<file path="config.mk">
export PLATFORM = ihp-sg13g2
export DESIGN_NAME = abc_pattern_driver
export DESIGN_NICKNAME = d
export VERILOG_FILES = /design/src/rtl/abc_pattern_driver.sv
export SDC_FILE = /design/constraint.sdc
export NUM_CORES = 1
export LEC_CHECK = 0
export BUFFER_PORTS_ARGS = -buffer_cell sg13g2_buf_2
export CORE_ASPECT_RATIO = 0.7
export CORE_UTILIZATION = 50
export DETAILED_ROUTE_END_ITERATION = 7
export PLACE_DENSITY = 0.75
export SETUP_SLACK_MARGIN = 0.05
export SKIP_LAST_GASP = 1
export SLEW_MARGIN = 20
export SYNTH_ARGS = -nofsm -noshare
export SYNTH_HDL_FRONTEND = slang
export SYNTH_SLANG_ARGS = --single-unit
</file>
<file path="constraint.sdc">
create_clock -name clk -period 2.2 [get_ports clk]
set_clock_uncertainty 0.1 [all_clocks]
set_input_delay 0.55 -clock clk [delete_from_list [all_inputs] [get_ports clk]]
set_output_delay 0.55 -clock clk [all_outputs]
set_load 0.005 [all_outputs]
</file>
<file path="src/rtl/abc_pattern_driver.sv">
// abc_pattern_driver: exhaustive A/B/C sweep with dwell and D/E capture.
// Build option: ABC_PATTERN_DRIVER_LOOP_EN keeps sweeping while start is held.
module abc_pattern_driver #(
  parameter int unsigned DWELL = 5
) (
  input  logic        clk,
  input  logic        rst_n,
  input  logic        start,
  input  logic        D,
  input  logic        E,
  output logic        A,
  output logic        B,
  output logic        C,
  output logic [2:0]  idx,
  output logic        busy,
  output logic        done,
  output logic [15:0] resp
);

  typedef enum logic [1:0] {
    S_IDLE,
    S_DRIVE,
    S_DONE
  } state_t;

  localparam logic [7:0] LAST = 8'(DWELL - 1);

  state_t      r_state;
  state_t      w_nxt_state;
  logic [7:0]  r_cnt;
  logic [7:0]  w_nxt_cnt;
  logic [2:0]  r_idx;
  logic [2:0]  w_nxt_idx;
  logic        r_busy;
  logic        w_nxt_busy;
  logic        r_done;
  logic        w_nxt_done;
  logic [15:0] r_resp;
  logic [15:0] w_nxt_resp;

  logic        w_last;
  logic        w_end;
  logic        w_wrap;

  assign w_last = (r_cnt == LAST);
  assign w_end  = w_last && (r_idx == 3'd7);

`ifdef ABC_PATTERN_DRIVER_LOOP_EN
  assign w_wrap = w_end && start;
`else
  assign w_wrap = 1'b0;
`endif

  always_ff @(posedge clk or negedge rst_n) begin
    if (!rst_n) begin
      r_state <= S_IDLE;
      r_cnt   <= '0;
      r_idx   <= '0;
      r_busy  <= 1'b0;
      r_done  <= 1'b0;
      r_resp  <= '0;
    end else begin
      r_state <= w_nxt_state;
      r_cnt   <= w_nxt_cnt;
      r_idx   <= w_nxt_idx;
      r_busy  <= w_nxt_busy;
      r_done  <= w_nxt_done;
      r_resp  <= w_nxt_resp;
    end
  end

  always_comb begin
    w_nxt_state = r_state;
    unique case (r_state)
      S_IDLE: begin
        if (start) w_nxt_state = S_DRIVE;
      end
      S_DRIVE: begin
        if (w_end && !w_wrap) w_nxt_state = S_DONE;
      end
      S_DONE: begin
        w_nxt_state = S_IDLE;
      end
      default: begin
        w_nxt_state = S_IDLE;
      end
    endcase
  end

  // Next values for the registered outputs; D/E only reach resp via a flop.
  always_comb begin
    w_nxt_cnt  = r_cnt;
    w_nxt_idx  = r_idx;
    w_nxt_busy = r_busy;
    w_nxt_done = r_done;
    w_nxt_resp = r_resp;
    unique case (r_state)
      S_IDLE: begin
        if (start) begin
          w_nxt_cnt  = '0;
          w_nxt_idx  = '0;
          w_nxt_busy = 1'b1;
          w_nxt_done = 1'b0;
          w_nxt_resp = '0;
        end
      end
      S_DRIVE: begin
        w_nxt_busy = 1'b1;
        w_nxt_done = w_wrap;
        if (w_last) begin
          w_nxt_cnt = '0;
          w_nxt_resp[{r_idx, 1'b0} +: 2] = {D, E};
          if (r_idx != 3'd7) begin
            w_nxt_idx = r_idx + 3'd1;
          end else if (w_wrap) begin
            w_nxt_idx = '0;
          end else begin
            w_nxt_idx  = '0;
            w_nxt_busy = 1'b0;
            w_nxt_done = 1'b1;
          end
        end else begin
          w_nxt_cnt = r_cnt + 8'd1;
        end
      end
      S_DONE: begin
        w_nxt_idx  = '0;
        w_nxt_busy = 1'b0;
        w_nxt_done = 1'b1;
      end
      default: begin
        w_nxt_cnt  = '0;
        w_nxt_idx  = '0;
        w_nxt_busy = 1'b0;
        w_nxt_done = 1'b0;
      end
    endcase
  end

  assign {A, B, C} = r_idx;
  assign idx       = r_idx;
  assign busy      = r_busy;
  assign done      = r_done;
  assign resp      = r_resp;

endmodule
</file>
Yosys cells after proc, flatten, opt, wreduce, memory -nomap -nowiden
Cells that the tools add are included.

word-level totals
  register bits = 31
  bits in latches = 0
  bits in writable memories = 0
  ROM bits = 0
  bits of input ports = 5
  output and inout bits = 24
  logic and storage cells = 49
  memories kept = 0

operators by class
  $add $sub $neg = 3
  $mul = 0
  div/mod/pow operators = 0
  $lt $le $gt $ge = 0
  eq/ne operators = 8
  shift operators = 2
  multiplexer cells = 22
  bitwise operators = 1
  reduce and logical (&&, ||, !) cells = 7

operators by type and width
  kind                                                                     number
  16-bit 2-to-1 mux                                                        2
  16-bit one-hot mux with 2 select lines                                   1
  8-bit one-hot mux with 3 select lines                                    1
  16-bit bitwise mux                                                       1
  8-bit 2-to-1 mux                                                         2
  2-bit by 6-bit variable shift with 16-bit output (first input constant)  1
  2-bit by 6-bit variable part select with 16-bit output                   1
  3-bit 2-to-1 mux                                                         3
  8-bit by 1-bit adder with 8-bit output (second input constant)           1
  8-bit by 3-bit equality test with 1-bit output (second input constant)   1
  1-bit 2-to-1 mux                                                         6
  2-bit != test (second input constant)                                    3
  4-bit negator with 6-bit output                                          1
  3-bit one-hot mux with 2 select lines                                    1
  2-bit AND reduction                                                      3
  2-bit 2-to-1 mux                                                         2
  2-bit one-hot mux with 2 select lines                                    1
  3-bit by 1-bit adder with 3-bit output (second input constant)           1
  3-bit equality test (second input constant)                              1
  3-bit != test (second input constant)                                    1
  1-bit one-hot mux with 3 select lines                                    1
  3-bit AND reduction                                                      1
  2-bit by 1-bit equality test with 1-bit output (second input constant)   1
  2-bit equality test (second input constant)                              1
  other kinds (5)                                                          5

Longest topological paths before layout
Gate-level depths: netlist (run 1).

  depth in word-level cells = 5
  depth in mapped cells = 6
  depth with buffers taken out = 4

Worst setup path before layout (run 1)
Ideal clock, no wire load.

  kind = input-to-reg
  from = in start
  to = reg r_cnt[5]
  setup time = 124 ps
  arrival time = 1,144 ps
  required time = 1,976 ps
  path slack = 832 ps
  stages on the path = 5
  buffers on the path = 1
  cell sequence = nand2b_1 a21o_1 buf_1 or3_2 a21oi_1

between the ends
  word-level cells in the longest chain between the ends = 2

ends and longest elaborated chain
  item                                  RTL line  source
  from (decl)                           8         input logic start,
  2-bit != test (no source line)        n/a
  2-bit AND reduction (no source line)  n/a
  to (signal assigned)                  64        r_cnt <= w_nxt_cnt;
  to (decl)                             30        logic [7:0] r_cnt;

Every way passes these cells.
A chain may end at the register's enable or synchronous reset.

Final worst setup path (run 1)
  from = reg r_state[0]
  to = reg r_resp[1] (netlist: resp[1])

between the ends
  word-level cells in the longest chain between the ends = 3
  elaborated cells on any way between the ends = 7
  classes of those cells = 3 x eq/ne; 1 x mux; 3 x reduce/logical

ends and longest elaborated chain
  item                                                                               RTL line  source
  from (decl)                                                                        28        state_t r_state;
  from (signal assigned)                                                             63        r_state <= w_nxt_state;
  2-bit by 1-bit equality test with 1-bit output or 2-bit zero test (tied branches)  97        unique case (r_state)
  2-bit != test (no source line) or 2-bit nonzero test (tied branches)               n/a
  3-bit AND reduction (no source line)                                               n/a
  to (signal assigned)                                                               68        r_resp <= w_nxt_resp;
  to (decl)                                                                          38        logic [15:0] r_resp;

Parallel ways exist; a longest one is shown, timed or not.

==> results of run 1 <==
==> routing by layer <==
| layer | vias to the layer above | wire [µm] | share of wire | global-route usage |
|---|---|---|---|---|
| Metal1 | 632 | - | - | - |
| Metal5 | - | 0 | 0 | 0 |
| Metal2 | 546 | 2570 | 0.52 | 0.151 |
| Metal3 | 37 | 2170 | 0.44 | 0.0937 |
| Metal4 | 0 | 155 | 0.032 | 0.00323 |
==> cell usage after synthesis, types with 2 or more instances <==
cell	n
or4_1	2
inv_1	7
nand2_1	7
dfrbpq_1	31
nor2b_1	17
nand3_1	8
nor4_2	2
nand2b_1	3
mux2_1	16
nor2_1	5
nand3b_1	2
nand4_1	2
o21ai_1	9
xnor2_1	2
or2_2	2
or3_1	3
nand2b_2	2
and3_1	3
nor3_1	6
a21oi_1	7
a21o_1	2
buf_1	5
==> critical path, stage by stage (launching register included) <==
cell      delay [ns]
dfrbpq_1        0.23
buf_1           0.16
nand2b_2        0.12
nor4_2          0.20
and3_1          0.23
mux2_1          0.19
==> power by group <==
group          total (W)  internal, W  switching [W]
clock           0.000279     0.000151       0.000129
sequential       0.00110     0.000992       0.000105
combinational   0.000400     0.000213       0.000186
total            0.00178      0.00136       0.000419
==> worst max path at each step <==
stage / from / end
after floorplan: start / r_cnt[5]$_DFFE_PN0P_
after global placement: start / r_cnt[5]$_DFFE_PN0P_
after detailed placement: start / r_cnt[5]$_DFFE_PN0P_
after CTS: r_state[0]$_DFFE_PN0P_ / resp[1]$_DFFE_PN0P_
after global routing: r_state[0]$_DFFE_PN0P_ / resp[10]$_DFFE_PN0P_
final: r_state[0]$_DFFE_PN0P_ / resp[1]$_DFFE_PN0P_
==> cell type report <==
cell class	count	area share
sequential	31	0.469
multi-input combinational	107	0.378
timing repair buffer	37	0.0987
clock buffer	9	0.0404
inverter	7	0.0118
clock inverter	1	0.00168
==> metrics by stage <==
| stage | area (µm²) | hold WS, ns |
|---|---|---|
| global route | 3240 | 0.274 |
| floorplan | 2830 | 0.195 |
| global placement | 3100 | 0.210 |
| detailed placement | 3100 | 0.230 |
| finish | 3240 | 0.243 |
| CTS | 3240 | 0.241 |
==> state kept, by name, summed over array words and instances, names as in the netlist <==
register,cells
busy,1
resp,16
r_state,2
idx,3
r_cnt,8
done,1
==> logic make-up after synthesis <==
kind of cell / share of synthesized area
XOR/XNOR: 0.0154
AND/OR/NAND/NOR: 0.250
AO/OA/AOI/OAI: 0.0641
flip-flops: 0.537
buffers and inverters: 0.0314
multiplexers: 0.103
==> impl_metrics.tcl, run 1 <==
set metrics [dict create \
    outcome "complete, no violations" \
    cts_inserted_buffers 9 \
    ios 29 \
    via_count 1215 \
    relSlewSlack 0.879 \
    n_antenna_cell 0 \
    setup_ws_ns 0.856 \
    finalCritPeriodShare 0.611 \
    first_global_vias 1305 \
    wl_um 4890 \
    antenna_found_initial 0 \
    min_to "done$_DFFE_PN0P_" \
    setup.worst_path.end_class "register" \
    synth_flop_cell "dfrbpq_1" \
    drv_slew 0 \
    reg2reg_slack_ns 0.86 \
    rsz0062_at_grt "no" \
    finalSetupViolCount 0 \
    core_area_mm2 0.00540 \
    design.final.nets 198 \
    min_from "r_state[0]$_DFFE_PN0P_" \
    drtIter0Drc 95 \
    cts_sinks 31 \
    drv_fanout 0 \
    utilization 0.599 \
    die_y_um 98.0 \
    clk_pin_slew_worst_paths_ns 0.04 \
    worst_setup_path_start_kind "register" \
    fp-row-count 16 \
    r2r_start "r_state[0]$_DFFE_PN0P_" \
    grt_pass1_wl_um 8030 \
    die_w_um 125 \
    synth_top_area_share 0.537 \
    multi_input_area_mm2 0.00122 \
    peakVddDrop_mv 3.06 \
    drc 0 \
    power.total_w 0.00178 \
    syn_area_mm2 0.00283 \
    drtPass1Iterations 4 \
    dp.cells 182 \
    clk-insertion-delay-late_ns 0.22 \
    synthToLayoutAreaGrowth_pct 14.3 \
    detail-route-antenna-nets 0 \
    die-area_mm2 0.0122 \
    final_common_cell "dfrbpq_1" \
    synth_area_leaders "dfrbpq_1 54%, mux2_1 10%, nor2b_1 5.4%" \
    worst_ep_required_time_ns 2.19 \
    fmax_mhz 744 \
    via_per_inst 6.33 \
    hold_path.class "reg -> reg" \
    drive_above_1_share 0.240 \
    hold_violations 0 \
    regArea_mm2 0.00152 \
    cts_root_buf "buf_4" \
    cap_violations 0 \
    synth.distinct_cells 30 \
    crit_type "reg -> reg" \
    postCtsSetupRepairBufs 0 \
    synth_top_cell_by_area "dfrbpq_1" \
    grt_use_total 0.0599 \
    clk_path_buf_depth 2 \
    arrival_ns 1.34 \
    ctsResizeCount 0 \
    worstRegToRegCells 5 \
    start_util 0.524 \
    grt_overflow 0 \
    dp_worst_setup_slack_ns 0.693 \
    powerDensity_mw_per_mm2 549 \
    syn_inst 151 \
    seq_area_frac_synth 0.537 \
    postCtsHoldBufs 0 \
    ys_warn_count 1 \
    portBuffers 28 \
    grt_max_degree 9 \
    power.leakage_nw 155 \
    dp_hpwl_um 3810 \
    fillers 273 \
    wl_per_cell_um 25.5 \
    fin_cells 192 \
    worstMarginPinSlew_ns 0.304 \
    min_path_cells 1 \
    crit_fanout 6 \
    layout_common_cells "31 x dfrbpq_1, 28 x buf_2, 17 x nor2b_1" \
    synth_nets 156 \
    cts_tree "built" \
    tap_cells 0 \
    min_period_ns 1.34 \
    fin_setup_tns_ns 0 \
    ys_ff_latch 31 \
    synth_area_per_cell_um2 18.7 \
    cts.htree.levels 3 \
    globalplace.congestion 0.464 \
    r2r_end "resp[1]$_DFFE_PN0P_" \
]
Power figures use the tool's default switching activity.
==> run 2, diff against run 1 <==
PLACE_DENSITY = 0.78   (was 0.75)
clock period = 1.2 ns   (was 2.2 ns; I/O delays follow)
==> impl_metrics.tcl, run 2 (same netlist as run 1, synthesis figures left out) <==
set metrics [dict create \
    cap_violations 0 \
    cts_inserted_buffers 9 \
    cts_sinks 31 \
    dp_hpwl_um 4170 \
    worstMarginPinSlew_ns 0.229 \
    drtIter0Drc 91 \
    min_period_ns 1.22 \
    peakVddDrop_mv 6.90 \
    powerDensity_mw_per_mm2 983 \
    die-area_mm2 0.0122 \
    setup.worst_path.end_class "register" \
    portBuffers 28 \
    clk-insertion-delay-late_ns 0.22 \
    wl_metal4_um 67 \
    violations "setup timing" \
    drv_fanout 0 \
    postCtsHoldBufs 0 \
    postPlaceCellArea_mm2 0.00326 \
    via_per_inst 6.04 \
    crit_type "reg -> reg" \
    final_common_cell "buf_2" \
    r2r_start "r_state[1]$_DFFE_PN0P_" \
    clk_pin_slew_worst_paths_ns 0.04 \
    layout_common_cells "37 x buf_2, 33 x buf_1, 29 x dfrbpq_1" \
    power.leakage_nw 137 \
    design_area_mm2 0.00355 \
    design.final.nets 232 \
    topRoutingLayerUsed "Metal4" \
    grt_max_degree 9 \
    die_y_um 98.0 \
    drtPass1Iterations 4 \
    relSlewSlack 0.908 \
    drive_above_1_share 0.288 \
    worst_setup_path_start_kind "register" \
    tap_cells 0 \
    largest_reg_flops 16 \
    hold_path.class "in -> async" \
    drv_slew 0 \
    finalSetupViolCount 6 \
    fp-row-count 16 \
    finalCritPeriodShare 1.01 \
    cts.htree.levels 3 \
    grt_overflow 0 \
    n_antenna_cell 0 \
    first_global_vias 1423 \
    core_area_mm2 0.00540 \
    dp_worst_setup_slack_ns -0.0271 \
    ios 29 \
    route.metal3.wl_um 2580 \
    drt-metal2-wl_um 2960 \
    wl_per_cell_um 24.8 \
    grt_pass1_wl_um 9020 \
    globalplace.congestion 0.457 \
    outcome "finished, violations left" \
    drc 0 \
    synthToLayoutAreaGrowth_pct 25.4 \
    startpoint "r_state[1]$_DFFE_PN0P_" \
    grt_use_total 0.0664 \
    via_count 1364 \
    worst_ep_required_time_ns 1.20 \
    hold_violations 0 \
    rsz0062_at_grt "yes" \
    clk_path_buf_depth 2 \
    fin_setup_tns_ns -0.0512 \
    fillers 271 \
    wl_um 5600 \
    fmax_mhz 822 \
    arrival_ns 1.22 \
    crit_fanout 4 \
    utilization 0.658 \
    start_util 0.524 \
    die_w_um 125 \
    setup_ws_ns -0.0163 \
    detail-route-antenna-nets 0 \
    antenna_found_initial 0 \
    cts_tree "built" \
    cts_root_buf "buf_4" \
]
==> run 2: cell count changes in the layout (fill, tap and decap cells not counted), moves of 2 or more <==
cell / previous run / this run
nor3_2: 1 / 3
dfrbpq_1: 31 / 29
buf_2: 28 / 37
buf_1: 9 / 33
nor3_1: 6 / 4
dfrbpq_2: 0 / 2
==> run 2: report_power, final <==
part	internal (W)	total, W	switching, W
combinational	0.000530	0.000998	0.000468
sequential	0.00182	0.00197	0.000149
clock	0.000276	0.000522	0.000245
==> run 2: cell type report <==
class | instances | area, µm² | share of cell area
sequential | 31 | 1520 | 0.429
multi-input combinational | 107 | 1260 | 0.354
clock inverter | 1 | 5.44 | 0.00153
inverter | 7 | 38.1 | 0.0107
clock buffer | 9 | 131 | 0.0368
timing repair buffer | 71 | 599 | 0.169
==> run 2: metrics by stage <==
step	hold slack [ns]	std cells	total power [W]
after floorplan	0.195	151	0.00245
after global placement	0.230	203	0.00282
after detailed placement	0.238	203	0.00286
after CTS	0.202	220	0.00340
after global routing	0.197	226	0.00367
final	0.212	226	0.00349
==> run 2: per-layer routing <==
metal / vias up / track usage
Metal2: 637 / 0.170
Metal5: - / 0
Metal1: 704 / -
Metal4: 0 / 0
Metal3: 23 / 0.105
==> run 2: critical path, stage by stage (launching register included) <==
cell      delay, ns
dfrbpq_2       0.19
buf_2          0.08
nand3b_1       0.15
nor3_2         0.18
nand4_1        0.14
buf_2          0.13
mux2_1         0.13
==> run 2: worst paths after layout <==
path / endpoint / slack [ns] / cells after the start
max in group asynchronous: resp[15]$_DFFE_PN0P_ / 0.48 / 2
worst max register to register: resp[11]$_DFFE_PN0P_ / -0.02 / 6
worst max-delay path: resp[11]$_DFFE_PN0P_ / -0.02 / 6
min in group clk: resp[0]$_DFFE_PN0P_ / 0.24 / 2
worst min register to register: busy$_DFFE_PN0P_ / 0.25 / 2
worst min-delay path: resp[12]$_DFFE_PN0P_ / 0.21 / 1
==> run 2: what timing repair did <==
action	4_1_cts	5_1_grt
gates resized for setup	2	14
setup buffers	7	6
setup endpoints to repair	10	26
hold endpoints to repair	0	0
pin swaps	6	7
==> run 3, diff against run 2 <==
GPL_TIMING_DRIVEN = 0   (was unset)
==> impl_metrics.tcl, run 3 (same netlist as run 1, synthesis figures left out) <==
set metrics [dict create \
    relSlewSlack 0.888 \
    via_per_inst 6.07 \
    drtIter0Drc 89 \
    grt_use_total 0.0694 \
    ios 29 \
    cts_root_buf "buf_4" \
    cts_sinks 31 \
    detail-route-antenna-nets 0 \
    cts.htree.levels 3 \
    cap_violations 0 \
    die_y_um 98.0 \
    wl_per_cell_um 25.6 \
    n_antenna_cell 0 \
    cts_inserted_buffers 9 \
    clk_path_buf_depth 2 \
    first_global_vias 1411 \
    worst_setup_path_start_kind "register" \
    crit_type "reg -> reg" \
    crit_fanout 6 \
    via_count 1389 \
    worst_ep_required_time_ns 1.20 \
    fmax_mhz 814 \
    drtPass1Iterations 4 \
    design.final.nets 235 \
    arrival_ns 1.23 \
    antenna_found_initial 0 \
    clk-insertion-delay-late_ns 0.22 \
    postCtsHoldBufs 0 \
    drv_fanout 0 \
    die_w_um 125 \
    grt_overflow 0 \
    dp_hpwl_um 3970 \
    r2r_start "r_state[1]$_DFFE_PN0P_" \
    power.leakage_nw 134 \
    startpoint "r_state[1]$_DFFE_PN0P_" \
    worstMarginPinSlew_ns 0.282 \
    drc 0 \
    finalCritPeriodShare 1.02 \
    peakVddDrop_mv 11.3 \
    hold_path.class "in -> async" \
    rsz0062_at_grt "yes" \
    cts_tree "built" \
    drv_slew 0 \
    tap_cells 0 \
    hold_violations 0 \
    largest_reg_flops 16 \
    wl_um 5870 \
    violations "setup timing" \
    final_common_cell "buf_2" \
    fp-row-count 16 \
    layout_common_cells "36 x buf_2, 33 x buf_1, 23 x dfrbpq_1" \
    grt_max_degree 9 \
    min_period_ns 1.23 \
    postPlaceCellArea_mm2 0.00314 \
    clk_pin_slew_worst_paths_ns 0.04 \
    synthToLayoutAreaGrowth_pct 28.1 \
    finalSetupViolCount 7 \
    start_util 0.524 \
    fin_hold_ws_ns 0.176 \
    setup_ws_ns -0.0283 \
    design_area_mm2 0.00363 \
    drive_above_1_share 0.341 \
    setup.worst_path.end_class "register" \
    dp_worst_setup_slack_ns -0.305 \
    globalplace.congestion 0.458 \
    core_area_mm2 0.00540 \
    powerDensity_mw_per_mm2 956 \
    grt_pass1_wl_um 9060 \
    die-area_mm2 0.0122 \
    outcome "finished, violations left" \
    portBuffers 28 \
]
-- run 3: stage by stage --
stage	power (W)	setup TNS (ns)	std cells	util
after floorplan	0.00245	0	151	-
after CTS	0.00335	-0.0426	216	0.644
after detailed placement	0.00279	-3.56	187	0.582
final	0.00347	-0.120	229	0.672
after global placement	0.00273	-1.95	179	0.571
after global routing	0.00366	-1.11	229	0.672
-- run 3: cell type report --
class | instances | area (µm²)
Clock inverter | 1 | 5.44
Sequential cell | 31 | 1530
Clock buffer | 9 | 131
Multi-Input combinational cell | 107 | 1260
Timing Repair Buffer | 70 | 626
Buffer | 4 | 30.8
Fill cell | 260 | 1770
Inverter | 7 | 39.9
-- run 3: path summary, 6_finish.rpt --
path | depth (start not counted) | slack, ns | to
max in group asynchronous | 3 | 0.27 | resp[12]$_DFFE_PN0P_
min in group clk | 3 | 0.21 | r_state[0]$_DFFE_PN0P_
worst min-delay path | 1 | 0.18 | resp[8]$_DFFE_PN0P_
worst max-delay path | 7 | -0.03 | resp[3]$_DFFE_PN0P_
worst max register to register | 7 | -0.03 | resp[3]$_DFFE_PN0P_
worst min register to register | 2 | 0.24 | done$_DFFE_PN0P_
-- run 3: critical path, stage by stage (launching register included) --
cell and delay [ns]:
dfrbpq_2 0.20, buf_8 0.08, nand2b_2 0.11, nor4_2 0.14
buf_2 0.14, nand4_1 0.10, buf_2 0.11, mux2_1 0.13
-- run 3: power breakdown --
group          total [W]  internal [W]  switching (W)
Clock           0.000510      0.000276       0.000234
Combinational   0.000949      0.000504       0.000445
Sequential       0.00201       0.00184       0.000172
-- run 3: metal layers --
| layer | vias up | GRT usage | wire length [µm] |
|---|---|---|---|
| Metal4 | 0 | 0.00161 | 183 |
| Metal2 | 642 | 0.177 | 3070 |
| Metal5 | - | 0 | 0 |
| Metal3 | 39 | 0.109 | 2610 |
| Metal1 | 708 | - | - |
-- run 3: repair_timing --
item,CTS,global route
endpoints found under the setup margin,28,33
gates resized for setup,13,23
setup buffers,20,16
hold endpoints to repair,0,0
pin swaps,11,9
